### src/rtl/led_blink_decoder.sv
// led_blink_decoder: receive end of the Fibonacci LED blink link.
// Counts qualified high pulses on led_in; a long low gap closes the burst
// and presents the count on count_out with a one-cycle valid_out strobe.
// Optional: define LED_DEC_GLITCH_FILTER_EN to add a 4-cycle debounce
// filter after the synchronizer (input latency becomes 6 cycles).
module led_blink_decoder #(
  parameter int unsigned COUNT_WIDTH = 4,
  parameter int unsigned TIMER_WIDTH = 14,
  parameter int unsigned MIN_PULSE   = 800,
  parameter int unsigned MAX_PULSE   = 3200,
  parameter int unsigned GAP_CYCLES  = 4000
) (
  input  logic                   clock_in,
  input  logic                   reset_in,
  input  logic                   led_in,
  output logic [COUNT_WIDTH-1:0] count_out,
  output logic                   valid_out,
  output logic                   error_out,
  output logic                   busy_out
);

  typedef enum logic [1:0] {S_IDLE, S_HIGH, S_LOW, S_ERR} state_e;

  localparam logic [TIMER_WIDTH-1:0] TIMER_MAX = {TIMER_WIDTH{1'b1}};
  localparam logic [TIMER_WIDTH-1:0] MIN_T     = TIMER_WIDTH'(MIN_PULSE);
  localparam logic [TIMER_WIDTH-1:0] MAX_T     = TIMER_WIDTH'(MAX_PULSE);
  localparam logic [TIMER_WIDTH-1:0] GAP_T     = TIMER_WIDTH'(GAP_CYCLES);
  localparam logic [COUNT_WIDTH-1:0] COUNT_MAX = {COUNT_WIDTH{1'b1}};

  logic                   sync1_q, sync1_d, sync2_q, sync2_d;
  logic                   led_s;
  state_e                 state_q, state_d;
  logic [TIMER_WIDTH-1:0] timer_q, timer_d, timer_inc;
  logic [COUNT_WIDTH-1:0] blink_q, blink_d;
  logic [COUNT_WIDTH-1:0] count_q, count_d;
  logic                   valid_q, valid_d;
  logic                   error_q, error_d;
  logic                   busy_q, busy_d;

  // Two-flop synchronizer next values
  always_comb begin
    sync1_d = led_in;
    sync2_d = sync1_q;
  end

  // Synchronizer flops
  always_ff @(posedge clock_in or negedge reset_in) begin
    if (!reset_in) begin
      sync1_q <= 1'b0;
      sync2_q <= 1'b0;
    end else begin
      sync1_q <= sync1_d;
      sync2_q <= sync2_d;
    end
  end

`ifdef LED_DEC_GLITCH_FILTER_EN
  logic       filt_q, filt_d;
  logic [1:0] fcnt_q, fcnt_d;

  // Debounce: follow the synchronized input only after 4 consecutive differing samples
  always_comb begin
    filt_d = filt_q;
    fcnt_d = 2'd0;
    if (sync2_q != filt_q) begin
      if (fcnt_q == 2'd3) begin
        filt_d = sync2_q;
      end else begin
        fcnt_d = fcnt_q + 2'd1;
      end
    end
  end

  // Debounce filter flops
  always_ff @(posedge clock_in or negedge reset_in) begin
    if (!reset_in) begin
      filt_q <= 1'b0;
      fcnt_q <= 2'd0;
    end else begin
      filt_q <= filt_d;
      fcnt_q <= fcnt_d;
    end
  end

  assign led_s = filt_q;
`else
  assign led_s = sync2_q;
`endif

  // Saturating timer increment
  assign timer_inc = (timer_q == TIMER_MAX) ? timer_q : timer_q + TIMER_WIDTH'(1);

  // FSM state register
  always_ff @(posedge clock_in or negedge reset_in) begin
    if (!reset_in) begin
      state_q <= S_IDLE;
    end else begin
      state_q <= state_d;
    end
  end

  // FSM next-state logic
  always_comb begin
    state_d = state_q;
    unique case (state_q)
      S_IDLE: if (led_s) state_d = S_HIGH;
      S_HIGH: begin
        if (led_s) begin
          if (timer_inc > MAX_T) state_d = S_ERR;
        end else if (timer_q >= MIN_T && blink_q == COUNT_MAX) begin
          state_d = S_ERR;
        end else begin
          state_d = S_LOW;
        end
      end
      S_LOW: begin
        if (led_s) state_d = S_HIGH;
        else if (timer_inc >= GAP_T) state_d = S_IDLE;
      end
      S_ERR: if (!led_s && timer_inc >= GAP_T) state_d = S_IDLE;
      default: state_d = S_IDLE;
    endcase
  end

  // Datapath and registered-output next values
  always_comb begin
    timer_d = '0;
    blink_d = blink_q;
    count_d = count_q;
    valid_d = 1'b0;
    error_d = 1'b0;
    busy_d  = (state_d == S_HIGH) || (state_d == S_LOW);
    if (state_d != state_q) begin
      timer_d = (state_d == S_HIGH) ? TIMER_WIDTH'(1) : '0;
    end else if (state_q == S_HIGH || state_q == S_LOW) begin
      timer_d = timer_inc;
    end else if (state_q == S_ERR && !led_s) begin
      timer_d = timer_inc;
    end
    if (state_q == S_IDLE && state_d == S_HIGH) begin
      blink_d = '0;
    end
    if (state_q == S_HIGH && state_d == S_LOW && timer_q >= MIN_T) begin
      blink_d = blink_q + COUNT_WIDTH'(1);
    end
    if (state_d == S_ERR) begin
      blink_d = '0;
    end
    if (state_q == S_HIGH && state_d == S_ERR) begin
      error_d = 1'b1;
    end
    if (state_q == S_LOW && state_d == S_IDLE && blink_q != '0) begin
      valid_d = 1'b1;
      count_d = blink_q;
    end
  end

  // Datapath and output flops
  always_ff @(posedge clock_in or negedge reset_in) begin
    if (!reset_in) begin
      timer_q <= '0;
      blink_q <= '0;
      count_q <= '0;
      valid_q <= 1'b0;
      error_q <= 1'b0;
      busy_q  <= 1'b0;
    end else begin
      timer_q <= timer_d;
      blink_q <= blink_d;
      count_q <= count_d;
      valid_q <= valid_d;
      error_q <= error_d;
      busy_q  <= busy_d;
    end
  end

  assign count_out = count_q;
  assign valid_out = valid_q;
  assign error_out = error_q;
  assign busy_out  = busy_q;

endmodule
### config.mk
export PLATFORM = asap7
export DESIGN_NAME = led_blink_decoder
export DESIGN_NICKNAME = d
export VERILOG_FILES = /design/src/rtl/led_blink_decoder.sv
export SDC_FILE = /design/constraint.sdc
export NUM_CORES = 1
export LEC_CHECK = 0
export ABC_CLOCK_PERIOD_IN_PS = 220
export BUFFER_PORTS_ARGS = -buffer_cell BUFx2_ASAP7_75t_R
export CAP_MARGIN = 10
export CORE_ASPECT_RATIO = 1.1
export CORE_UTILIZATION = 39
export CORNER = BC
export CTS_CLUSTER_SIZE = 25
export DETAILED_ROUTE_END_ITERATION = 6
export HOLD_SLACK_MARGIN = 10.0
export PLACE_DENSITY = 0.7
export SYNTH_ARGS = -nofsm -noshare
export SYNTH_HDL_FRONTEND = slang
export SYNTH_SLANG_ARGS = --single-unit
export TNS_END_PERCENT = 100
### constraint.sdc
# times in ps, capacitances in fF
create_clock -name clock_in -period 220 [get_ports clock_in]
set_input_delay 44 -clock clock_in [delete_from_list [all_inputs] [get_ports clock_in]]
set_output_delay 44 -clock clock_in [all_outputs]
set_load 2 [all_outputs]
# ---- Yosys cells after proc, flatten, opt, wreduce, memory -nomap -nowiden
# Cells that the tools add are included.
dict set report classes {
  reduce_logical 16
  magnitude_cmp 3
  mux 18
  n_eq_ne 9
  n_addsub 2
}
# cell count
set op_table {}
lappend op_table {{$mux 14} 4}
lappend op_table {{$add 14x1->14 const B} 1}
lappend op_table {{$eq 14x14->1 const B} 1}
lappend op_table {{$ge 14x10->1 const B} 1}
lappend op_table {{$ge 14x12->1 const B} 1}
lappend op_table {{$gt 14x12->1 const B} 1}
lappend op_table {{$mux 2} 6}
lappend op_table {{$mux 4} 3}
lappend op_table {{$logic_and 1x1->1} 9}
lappend op_table {{$eq 2x2->1 const B} 4}
lappend op_table {{$pmux 2 s4} 1}
lappend op_table {{$add 4x1->4 const B} 1}
lappend op_table {{$eq 2x1->1 const B} 2}
lappend op_table {{$eq 4x4->1 const B} 1}
lappend op_table {{$logic_not 2->1} 2}
lappend op_table {{$mux 1} 4}
lappend op_table {{$reduce_bool 4->1} 1}
lappend op_table {{$reduce_bool 3->1} 1}
lappend op_table {{$logic_or 1x1->1} 2}
lappend op_table {{$ne 2x2->1} 1}
lappend op_table {{$logic_not 1->1} 1}
dict set report totals {
  wordCells 57
  register_bits 29
  in_bits 3
  output_inout_bits 7
}

# ---- Depth between registers and ports, before layout
# Gate-level depths: netlist (run 1).
dict set report logic_depth {
  depth_word 11
  mapped_depth 8
  depth_no_buf 6
}

# ---- Least setup slack after synthesis (run 1)
# OpenSTA, ideal clock, no wires.
dict set report synth_path {
  path_kind {register to register}
  start {register timer_q[0]}
  end {register timer_q[11]}
  path_stages_with_launch 7
  slack_ps -2.0
  required_time_ps 205.4
  arrival_ps 207.4
  n_path_buf 0
  setup_time_ps 14.6
  period_less_slack_ps 222.0
  path_cell_list {DFFASRHQNx1 > OR5x1 > OR3x1 > OR3x1 > OR2x2 > XOR2x2 > AND2x2}
}
dict set report synth_via {
  elab_chain_cells 8
  word_cells_on_any_way 19
  classes_between {1 x add/sub; 3 x order compare; 2 x eq/ne; 11 x mux; 2 x reduce/logical}
}
# element line_no
set synth_lines {}
lappend synth_lines {{from (decl)} 33} ;# logic [TIMER_WIDTH-1:0] timer_q, timer_d, timer_inc;
lappend synth_lines {{from (signal assigned)} 168} ;# timer_q <= timer_d;
lappend synth_lines {{$add 14x1->14 or $eq 14x14->1 (tied branches)} 91} ;# assign timer_inc = (timer_q == TIMER_MAX) ? timer_q : timer_q + TIMER_WIDTH'(1);
lappend synth_lines {{$mux 14} 91}
lappend synth_lines {{$ge 14x12->1 or $gt 14x12->1 (tied branches)} {118, 120, 109}}
lappend synth_lines {{$mux 2, or another cell as far along} 118} ;# else if (timer_inc >= GAP_T) state_d = S_IDLE;
lappend synth_lines {{$mux 2 (on tied branches)} {117, 108, 120}}
lappend synth_lines {{$pmux 2 s4} 105} ;# unique case (state_q)
lappend synth_lines {{$ne 2x2->1} 133} ;# if (state_d != state_q) begin
lappend synth_lines {{$mux 14 (*)} 133}
lappend synth_lines {{via timer_d[11]} 33}
# Mark *: on every way through the listed nets, which the timed path passes. The rest lies on a longest branch.
# A chain may end at the register's enable or synchronous reset.

# ---- Worst setup path after layout (run 1)
dict set report layout_path {
  start {register timer_q[3]}
  end {register blink_q[1]}
}
dict set report layout_via {
  elab_chain_cells 11
  word_cells_on_any_way 24
  classes_between {1 x add/sub; 3 x order compare; 4 x eq/ne; 10 x mux; 6 x reduce/logical}
}
# element line_no
set layout_lines {}
lappend layout_lines {{$add 14x1->14 or $eq 14x14->1 (tied branches)} 91}
lappend layout_lines {{$mux 14} 91}
lappend layout_lines {{$ge 14x12->1 or $gt 14x12->1 (tied branches)} {118, 120, 109}}
lappend layout_lines {{$mux 2, or another cell as far along} 118}
lappend layout_lines {{$mux 2 (on tied branches)} {117, 108, 120}}
lappend layout_lines {{$pmux 2 s4} 105}
lappend layout_lines {{$eq 2x2->1} 143} ;# if (state_q == S_HIGH && state_d == S_LOW && timer_q >= MIN_T) begin
lappend layout_lines {{$logic_and 1x1->1 (2 in a row)} 143}
lappend layout_lines {{$mux 4} 143}
lappend layout_lines {{$mux 4} 146} ;# if (state_d == S_ERR) begin
lappend layout_lines {{to (signal assigned)} 169} ;# blink_q <= blink_d;
lappend layout_lines {{to (decl)} 34} ;# logic [COUNT_WIDTH-1:0] blink_q, blink_d;
# Several ways; a longest one is shown, not always the timed one.

==> results of run 1 <==
==> timing repair <==
action | 4_1_cts | 5_1_grt
resized for setup | 0 | 0
setup buffers | 1 | 4
endpoints found under the hold margin | 1 | 0
pin swaps | 0 | 2
hold buffers | 1 | 0
setup endpoints to repair | 3 | 5
==> power by group through the flow <==
| stage | combinational (µW) | sequential (µW) | clock (µW) |
|---|---|---|---|
| 6_report | 114 | 158 | 78.2 |
| 5_1_grt | 119 | 159 | 84.6 |
| 4_1_cts | 104 | 160 | 80.1 |
| 3_5_place_dp | 95.5 | 167 | 0 |
| 3_3_place_gp | 94.8 | 167 | 0 |
| 2_1_floorplan | 90.3 | 165 | 0 |
==> flip-flops by register name, indices dropped and copies added (netlist names) <==
signal and count:
error_out 1, sync1_q 1, blink_q 4, state_q 2, busy_out 1, valid_out 1, timer_q 12, count_out 4
led_s 1
==> placed cells by master (no fill, tap or decap) <==
| cell | count |
|---|---|
| AND2x2 | 8 |
| AND3x1 | 16 |
| AND4x1 | 1 |
| AO21x1 | 4 |
| AO21x2 | 1 |
| AO221x2 | 2 |
| AO22x1 | 1 |
| AO32x1 | 2 |
| AO32x2 | 1 |
| BUFx2 | 14 |
| BUFx3 | 14 |
| DFFASRHQNx1 | 27 |
| INVx1 | 15 |
| NAND2x1 | 9 |
| NOR2x1 | 9 |
| OA211x2 | 2 |
| OA21x2 | 4 |
| OAI21x1 | 3 |
| OR2x2 | 6 |
| OR3x1 | 7 |
| OR4x1 | 2 |
| OR5x1 | 2 |
| TIEHIx1 | 27 |
| XOR2x2 | 3 |
==> worst max-delay path: stages (launching register included) <==
cell and delay [ps]:
DFFASRHQNx1 48, OR5x1 40, AO21x2 26, AO32x1 24, AO21x1 23, OAI21x1 13
AO221x2 23
==> final cells by class <==
| class | instances | share of cell area [%] |
|---|---|---|
| Tie cell | 27 | 4.924 |
| Timing Repair Buffer | 24 | 8.146 |
| Tap cell | 54 | 6.565 |
| Clock buffer | 4 | 1.216 |
| Inverter | 15 | 2.736 |
| Multi-Input combinational cell | 83 | 33.74 |
| Sequential cell | 27 | 42.67 |
==> worst min-delay path by stage <==
stage	endpoint	slack [ps]	cells past startpoint
2_1_floorplan	blink_q[0]$_DFFE_PN0P_	27	0
3_3_place_gp	led_s$_DFF_PN0_	32	1
3_5_place_dp	led_s$_DFF_PN0_	32	1
4_1_cts	sync1_q$_DFF_PN0_	13	2
5_1_grt	sync1_q$_DFF_PN0_	12	2
6_report	sync1_q$_DFF_PN0_	14	2
==> cells by family (layout without fill, tap and decap cells) <==
kind of cell | after synthesis | after routing | synth area share [%]
XOR/XNOR | 3 | 3 | 2.479
other | 1 | 27 | 0.2254
AND/OR/NAND/NOR | 60 | 60 | 27.57
buffers and inverters | 19 | 43 | 5.334
flip-flops | 27 | 27 | 52.74
AO/OA/AOI/OAI | 20 | 20 | 11.65
==> metrics by stage <==
stage	TNS [ps]	power, µW	instances	worst slack, ps
after floorplan	-2.050	255.2	156	-2.050
after global placement	0	261.6	224	8.462
after detailed placement	0	262.8	224	6.101
after CTS	0	344.4	230	0.06900
after global routing	0	363.0	234	0.1820
final	0	349.9	234	7.460
==> per-layer routing <==
| metal | wire, µm | part of all wire, % | track usage [%] | up-vias |
|---|---|---|---|---|
| M1 | - | - | - | 510 |
| M2 | 123 | 40 | 10.33 | 733 |
| M3 | 164 | 53 | 10.31 | 50 |
| M4 | 17 | 5.5 | 1.099 | 7 |
| M5 | 5 | 1.6 | 1.418 | 0 |
| M6 | 0 | 0 | 0 | 0 |
| M7 | 0 | 0 | 0 | - |
==> impl_metrics.csv, run 1 <==
group,metric,value,unit
status,outcome,"finished, final reports clean",
synth,yosysMostFrequentCell,"DFFASRHQNx1",
power,ir_drop,3.100,mV
floorplan,core_area,48.81,µm²
detailed_routing,drt_iter0_drc,73,
synth,yosysTopAreaCell,"DFFASRHQNx1",
layout,multi_input_area,8.092,µm²
critical_path,crit_start,"timer_q[3]$_DFF_PN0_",
floorplan,die_y,9.398,µm
critical_path,critical_path_class,"flip-flop to flip-flop",
detailed_routing,wl_per_cell,1.329,µm
layout,nFillCells,255,
clock_tree,cts_buffers,3,
power,clkPwrFrac,22.3,%
placement,gp_congestion,0.5663,
floorplan,io_pins,10,
critical_path,worstSetupEndpoint,"blink_q[1]$_DFFE_PN0P_",
timing,finalHoldViolations,0,
timing,setup_viol,0,
synth,avgSynthCellArea,0.1493,µm²
grt,overflow,0,
layout,area_growth,23.59,%
placement,dp_hpwl,227.1,µm
floorplan,row_count,27,
placement,io_buffer_count,9,
synth,seq_area_frac_synth,52.74,%
critical_path,crit_fanout,6,
timing,rsz0062_at_grt,"no",
critical_path,timing.rr.start,"timer_q[3]$_DFF_PN0_",
power,seqPwrFrac,45.0,%
clock_tree,htree_levels,1,
synth,synth_cell_types,25,
clock_tree,cts.sink_count,27,
detailed_routing,wirelength,311,µm
detailed_routing,drc_errors,0,
min_path,min_from,"led_in",
timing,finalClockSkew,4.254,ps
detailed_routing,vias,1300,
clock_tree,clk_latency,38,ps
floorplan,fp.dieW,8.725,µm
critical_path,required,244,ps
power,power_density,14590,nW/µm²
synth,synth_top_cell_area_share,52.74,%
synth,netlist_area,19.41,µm²
power,p_comb_share,32.6,%
clock_tree,clk_pin_slew_worst_paths,33,ps
synth,synth-async-reset-ratio,100.0,%
layout,final_util,49.13,%
critical_path,end_kind,"flip-flop",
clock_tree,cts-root-buf,"BUFx2",
grt,grt_pass1_wl,515,µm
detailed_routing,ant_nets,0,
synth,synthTopCellsByCount,"27 x DFFASRHQNx1, 16 x AND3x1, 15 x INVx1, 9 x NAND2x1, 9 x NOR2x1",
synth,synthTopCellsByArea,"DFFASRHQNx1 53%, AND3x1 7.2%, NAND2x1 4.1%",
power,p_leak,0.01188,µW
synth,synth_cells,130,
critical_path,startpoint_type,"flip-flop",
timing,fin_crit_sh,96.61,%
layout,seq_area,10.24,µm²
layout,diodes,0,
synth,ys.flop_type,"DFFASRHQNx1",
synth,synth_seq_cells,27,
timing,fin_hold_ws,13.61,ps
layout,drive_gt1_share,30.56,%
floorplan,start_util,39.75,%
layout,fin_area,23.98,µm²
min_path,hp-class,"input pin to flip-flop",
grt,grt_max_degree,28,
power,switching_power,124.7,µW
critical_path,r2r-end,"blink_q[1]$_DFFE_PN0P_",
critical_path,reg2reg_setup_slack,7,ps
critical_path,reg2reg_depth,6,
timing,drv_slew,0,
timing,clock.fmax,4.705,GHz
detailed_routing,dr.pass1.iters,3,
grt,grt_pass1_vias,1211,
grt,track_usage,4.785,%
layout,nets,184,
clock_tree,cts_tree,"done",
floorplan,design.die.area,82.00,µm²
power,power_switching_share,35.63,%
timing,tightestPinTransition,83.18,ps
clock_tree,clock_path_buffers,2,
timing,slew_headroom,74.01,%
detailed_routing,vias_per_cell,5.556,
power,p_int,225.2,µW
critical_path,critPathArrivalTime,237,ps
placement,dpl-instance-area,23.18,µm²
synth,yosys_warnings,1,
run,cap_violations,0,
timing,fin_crit,212.5,ps
Note: power is estimated with default switching activity, not from simulation.
==> inputs of run 2 (changes only) <==
ABC_CLOCK_PERIOD_IN_PS = 272   (was 220)
PLACE_DENSITY = 0.68   (was 0.7)
clock period = 272 ps   (was 220 ps; I/O delays follow)
==> run 2 against run 1 <==
Against the previous run: utilization fell by 2.2 points; worst hold slack improved by 10 ps; global-route usage fell by 0.48 points; critical path depth did not move; final area fell by 4.4%; total power fell by 16%; clock power rose by 7.5%; clock-buffer cell count did not move; via count fell by 5.3%; cell count fell by 6.0%; routed wire length fell by 12%; register-to-register slack improved by 31 ps; critical path type unchanged; critical endpoint is now timer_q[11]$_DFF_PN0_; largest cell class unchanged.
==> impl_metrics.csv, run 2 (synthesis gave the netlist of run 1 again) <==
group,metric,value,unit
status,outcome,"finished, final reports clean",
critical_path,crit_start,"timer_q[0]$_DFF_PN0_",
clock_tree,cts_tree,"done",
floorplan,start_util,39.75,%
critical_path,worst_path_most_repeated_cell,"OR3x1",
power,p_total,294.3,µW
grt,grt_pass1_wl,454,µm
critical_path,required,300,ps
detailed_routing,wl_per_cell,1.250,µm
floorplan,io_pins,10,
critical_path,critPathSlowestCell,"DFFASRHQNx1",
timing,slew_headroom,74.24,%
critical_path,end_kind,"flip-flop",
timing,rsz0062_at_grt,"no",
critical_path,critPathArrivalTime,261,ps
power,ir_drop,2.973,mV
detailed_routing,wirelength,275,µm
run,cap_violations,0,
grt,grt_pass1_vias,1079,
clock_tree,clk_latency,37,ps
placement,gp_congestion,0.5341,
timing,fin_hold_ws,23.87,ps
detailed_routing,dr.pass1.iters,2,
clock_tree,cts.sink_count,27,
critical_path,reg2reg_setup_slack,39,ps
layout,nets,170,
floorplan,die_y,9.398,µm
critical_path,reg2reg_depth,6,
detailed_routing,ant_nets,0,
timing,clock.fmax,4.289,GHz
clock_tree,clock_path_buffers,2,
placement,dp_hpwl,205.4,µm
critical_path,critical_path_class,"flip-flop to flip-flop",
grt,overflow,0,
critical_path,cp_num_buf_inv,0,
layout,final_util,46.95,%
grt,track_usage,4.308,%
critical_path,crit_fanout,5,
timing,finalClockSkew,3.469,ps
timing,fin_crit_sh,85.72,%
grt,grt_max_degree,28,
layout,largest_reg_flops,12,
layout,drive_gt1_share,24.70,%
timing,drv_slew,0,
timing,fin_crit,233.2,ps
layout,seq_area,10.24,µm²
clock_tree,cts-root-buf,"BUFx2",
floorplan,fp.dieW,8.725,µm
layout,area_growth,18.11,%
critical_path,cp.depth,6,
critical_path,timing.rr.start,"timer_q[0]$_DFF_PN0_",
layout,diodes,0,
floorplan,row_count,27,
detailed_routing,vias,1231,
timing,tns,0,ps
clock_tree,clk_pin_slew_worst_paths,33,ps
clock_tree,htree_levels,1,
floorplan,design.die.area,82.00,µm²
timing,finalHoldViolations,0,
detailed_routing,drt_iter0_drc,31,
critical_path,startpoint_type,"flip-flop",
placement,io_buffer_count,9,
power,power_density,12840,nW/µm²
layout,largest-register,"timer_q",
detailed_routing,vias_per_cell,5.595,
timing,setup_viol,0,
layout,nFillCells,259,
critical_path,max_stage_delay,58,ps
min_path,hp-class,"input pin to flip-flop",
power,p_leak,0.01000,µW
critical_path,worstSetupEndpoint,"timer_q[11]$_DFF_PN0_",
layout,multi_input_area,8.092,µm²
clock_tree,cts_setup_buffers,0,
timing,tightestPinTransition,82.44,ps
layout,final_cell_mix,"27 x DFFASRHQNx1, 27 x TIEHIx1, 16 x AND3x1",
critical_path,r2r-end,"timer_q[11]$_DFF_PN0_",
clock_tree,cts_buffers,3,
floorplan,core_area,48.81,µm²
detailed_routing,drc_errors,0,
critical_path,crit_family,"simple AND/OR/NAND/NOR gates",
critical_path,cp_cell_sequence,"OR5x1 -> OR3x1 -> OR3x1 -> OR2x2 -> XOR2x2 -> AND2x2",
-- run 2: cell count changes in the layout (fill, tap and decap cells not counted) --
cell    change
BUFx3      -14
BUFx12      +1
BUFx2       -1
-- run 2: where the power goes --
group,switching (µW),internal (µW)
logic,40.8,37.5
clock network,43.9,40.2
registers,14.5,117
total,99.3,195
-- run 2: stage by stage --
step                      setup slack, ps  cells  area (µm²)
after detailed placement            42.28    215       22.39
after global routing                34.44    220       22.92
final                               38.84    220       22.92
after global placement              45.26    215       22.39
after CTS                           39.26    219       22.85
after floorplan                     49.95    156       20.54
-- run 2: what timing repair did --
action,CTS,global route
hold endpoints to repair,0,1
hold buffers,0,1
resized for setup,0,0
-- run 2: worst min-delay path by stage --
stage	startpoint	end	depth (start not counted)
3_5_place_dp	sync1_q$_DFF_PN0_	led_s$_DFF_PN0_	1
3_3_place_gp	sync1_q$_DFF_PN0_	led_s$_DFF_PN0_	1
5_1_grt	led_in	sync1_q$_DFF_PN0_	2
6_report	led_in	sync1_q$_DFF_PN0_	2
2_1_floorplan	sync1_q$_DFF_PN0_	led_s$_DFF_PN0_	1
4_1_cts	led_in	sync1_q$_DFF_PN0_	1
-- run 2: routing by layer --
metal | wire (µm) | share of wire, % | global-route usage (%) | up-vias
M1 | - | - | - | 482
M2 | 112 | 41 | 9.789 | 682
M3 | 135 | 49 | 8.414 | 60
M4 | 20 | 7.3 | 1.199 | 7
M5 | 6 | 2.2 | 1.681 | 0
M6 | 0 | 0 | 0 | 0
M7 | 0 | 0 | 0 | -
-- run 2: cell type report --
class,instances,area share (%)
Clock buffer,4,1.972
Inverter,15,2.863
Multi-Input combinational cell,83,35.31
Sequential cell,27,44.66
Tap cell,54,6.870
Tie cell,27,5.153
Timing Repair Buffer,10,3.181
==> inputs of run 3 (changes only) <==
ABC_AREA = 1   (was unset)
PLACE_DENSITY = 0.67   (was 0.68)
==> run 3 against run 2 <==
Against the previous run: first-iteration DRC count decreased by 42%; area after synthesis increased by 25%; via count increased by 21%; utilization increased by 1.2 points; cell count increased by 31%; register-to-register slack got worse by 31 ps; flip-flop and latch count unchanged; combinational power increased to 2.6 times the previous value; sequential share of layout area decreased by 9.4 points; synthesized cell count increased by 38%; largest power group is now combinational logic.
==> impl_metrics.csv, run 3 <==
group,metric,value,unit
critical_path,timing.rr.start,"timer_q[0]$_DFF_PN0_",
layout,area_growth,20.20,%
synth,ys.flop_type,"DFFASRHQNx1",
critical_path,cp_num_buf_inv,2,
timing,drv_slew,0,
layout,drive_gt1_share,20.18,%
placement,io_buffer_count,9,
timing,clock.fmax,3.789,GHz
synth,synth_comb_area_leader,"simple AND/OR/NAND/NOR gates",
timing,rsz0062_at_grt,"yes",
critical_path,startpoint_type,"flip-flop",
timing,tns,0,ps
clock_tree,cts.sink_count,27,
clock_tree,cts_buffers,3,
layout,fin_cells,288,
critical_path,end_kind,"flip-flop",
placement,preCtsSetupSlack,6.509,ps
synth,synth_cell_types,22,
grt,grt_pass1_wl,597,µm
timing,fin_hold_ws,23.87,ps
detailed_routing,ant_nets,0,
synth,synth-async-reset-ratio,100.0,%
timing,tightestPinTransition,85.18,ps
layout,fin_area,29.06,µm²
floorplan,core_area,60.36,µm²
grt,grt_pass1_vias,1397,
critical_path,r2r-end,"count_out[0]$_DFFE_PN0P_",
power,p_comb_share,46.2,%
power,clkPwrFrac,20.0,%
critical_path,required,298,ps
synth,synthAdderAreaFrac,0,%
power,seqPwrFrac,33.8,%
critical_path,critPathArrivalTime,290,ps
placement,place_inst,278,
synth,yosys_warnings,1,
power,p_int,236.3,µW
layout,final_cell_mix,"35 x INVx1, 28 x NAND2x1, 27 x DFFASRHQNx1, 27 x TIEHIx1, 19 x NOR2x1",
timing,finalClockSkew,3.272,ps
layout,largest-register,"timer_q",
critical_path,crit_start,"timer_q[0]$_DFF_PN0_",
min_path,hp-class,"input pin to async pin",
layout,diodes,0,
floorplan,die_y,10.26,µm
floorplan,row_count,30,
floorplan,design.die.area,97.50,µm²
detailed_routing,drc_errors,0,
synth,seq_area_frac_synth,42.34,%
timing,slew_headroom,73.38,%
detailed_routing,wl_per_cell,1.201,µm
synth,synthTopCellsByArea,"DFFASRHQNx1 42%, NAND2x1 10%, OAI21x1 8.2%",
synth,synth_top_cell_area_share,42.34,%
timing,fin_crit,263.9,ps
detailed_routing,drt_iter0_drc,18,
floorplan,io_pins,10,
synth,yosysMostFrequentCell,"INVx1",
layout,largest_reg_flops,12,
layout,nets,232,
grt,track_usage,4.740,%
critical_path,cp_cell_sequence,"NOR2x2 -> BUFx6f -> NAND3x1 -> XOR2x2 -> NAND2x1 -> NAND3x1 -> AOI21x1 -> OAI21x1 -> INVx3 -> NAND2x2 -> OAI21x1 -> NAND2x1",
power,power_switching_share,45.29,%
detailed_routing,vias_per_cell,5.184,
critical_path,reg2reg_depth,12,
timing,final.setup.worst_slack,8.102,ps
placement,dp_hpwl,274,µm
synth,avgSynthCellArea,0.1343,µm²
clock_tree,clk_latency,38,ps
critical_path,reg2reg_setup_slack,8,ps
synth,synth_cells,180,
synth,synth_xor_area_share,3.981,%
placement,dpl-instance-area,27.98,µm²
timing,fin_crit_sh,97.02,%
clock_tree,clock_path_buffers,2,
detailed_routing,vias,1493,
status,outcome,"finished, final reports clean",
run,cap_violations,0,
layout,final_common_cell,"INVx1",
synth,synth-compound-area-share,11.76,%
layout,nFillCells,328,
synth,synthTopCellsByCount,"35 x INVx1, 29 x NAND2x1, 27 x DFFASRHQNx1, 19 x NOR2x1, 17 x OAI21x1",
clock_tree,clk_pin_slew_worst_paths,34,ps
detailed_routing,dr.pass1.iters,3,
power,p_leak,0.01361,µW
grt,overflow,0,
critical_path,critical_path_class,"flip-flop to flip-flop",
clock_tree,cts_tree,"done",
grt,grt_max_degree,28,
synth,yosysTopAreaCell,"DFFASRHQNx1",
clock_tree,htree_levels,1,
critical_path,crit_family,"simple AND/OR/NAND/NOR gates",
power,ir_drop,4.798,mV
power,switching_power,195.6,µW
synth,netlist_area,24.17,µm²
floorplan,start_util,40.05,%
power,power_density,14860,nW/µm²
synth,synth_seq_cells,27,
floorplan,fp.dieW,9.506,µm
detailed_routing,wirelength,346,µm
clock_tree,cts-root-buf,"BUFx2",
synth,synth-simple-area-share,34.50,%
critical_path,max_stage_delay,57,ps
timing,setup_viol,0,
placement,gp_congestion,0.5725,
critical_path,crit_fanout,5,
critical_path,critPathSlowestCell,"DFFASRHQNx1",
timing,finalHoldViolations,0,
## run 3: worst register-to-register path, stage delays in order (launching register included)
cell and delay, ps:
DFFASRHQNx1 57, NOR2x2 18, BUFx6f 17, NAND3x1 16, XOR2x2 32, NAND2x1 11, NAND3x1 17, AOI21x1 12
OAI21x1 23, INVx3 11, NAND2x2 17, OAI21x1 11, NAND2x1 11
## run 3: stage by stage
stage	util, %	total power (µW)
after floorplan	-	309.8
after global placement	46.35	333.1
after detailed placement	46.35	333.8
after CTS	47.10	418.7
after global routing	48.14	449.8
final	48.14	431.9
## run 3: final cells by class
| cell class | count | area (µm²) | area share [%] |
|---|---|---|---|
| well taps | 60 | 1.750 | 6.021 |
| clock buffers | 4 | 0.4520 | 1.555 |
| tie cells | 27 | 1.181 | 4.064 |
| multi-input cells | 114 | 12.20 | 42.00 |
| flip-flops and latches | 27 | 10.24 | 35.22 |
| repair buffers | 19 | 1.575 | 5.419 |
| inverters | 37 | 1.662 | 5.720 |
## run 3: power by group through the flow
| stage | Sequential [µW] | Clock (µW) | Combinational [µW] |
|---|---|---|---|
| 4_1_cts | 147 | 87.9 | 184 |
| 2_1_floorplan | 147 | 0 | 163 |
| 5_1_grt | 148 | 92.1 | 210 |
| 3_5_place_dp | 150 | 0 | 184 |
| 6_report | 146 | 86.4 | 200 |
| 3_3_place_gp | 149 | 0 | 184 |
## run 3: logic make-up after synthesis
kind of cell           Yosys count
XOR/XNOR                         6
AND/OR/NAND/NOR                 83
AO/OA/AOI/OAI                   25
buffers and inverters           38
flip-flops                      27
other                            1
## run 3: worst max-delay path by stage
stage                                     to  slack (ps)  cells after the start
global placement       timer_q[10]$_DFF_PN0_           8                     11
detailed placement     timer_q[11]$_DFF_PN0_           7                     11
floorplan           count_out[0]$_DFFE_PN0P_          24                     12
finish              count_out[0]$_DFFE_PN0P_           8                     12
global route        count_out[2]$_DFFE_PN0P_          -1                     12
CTS                    timer_q[10]$_DFF_PN0_           2                     11
## run 3: timing repair
item                                   in CTS  in global routing
setup endpoints to repair                   0                 17
endpoints found under the hold margin       0                  1
setup buffers                               0                  5
hold buffers                                0                  1
gates resized for setup                     0                  1
## run 3: per-layer routing
metal	wire, µm	GRT usage [%]
M7	0	0
M6	0	0
M5	7	1.350
M4	23	0.8929
M3	174	9.647
M2	141	11.14
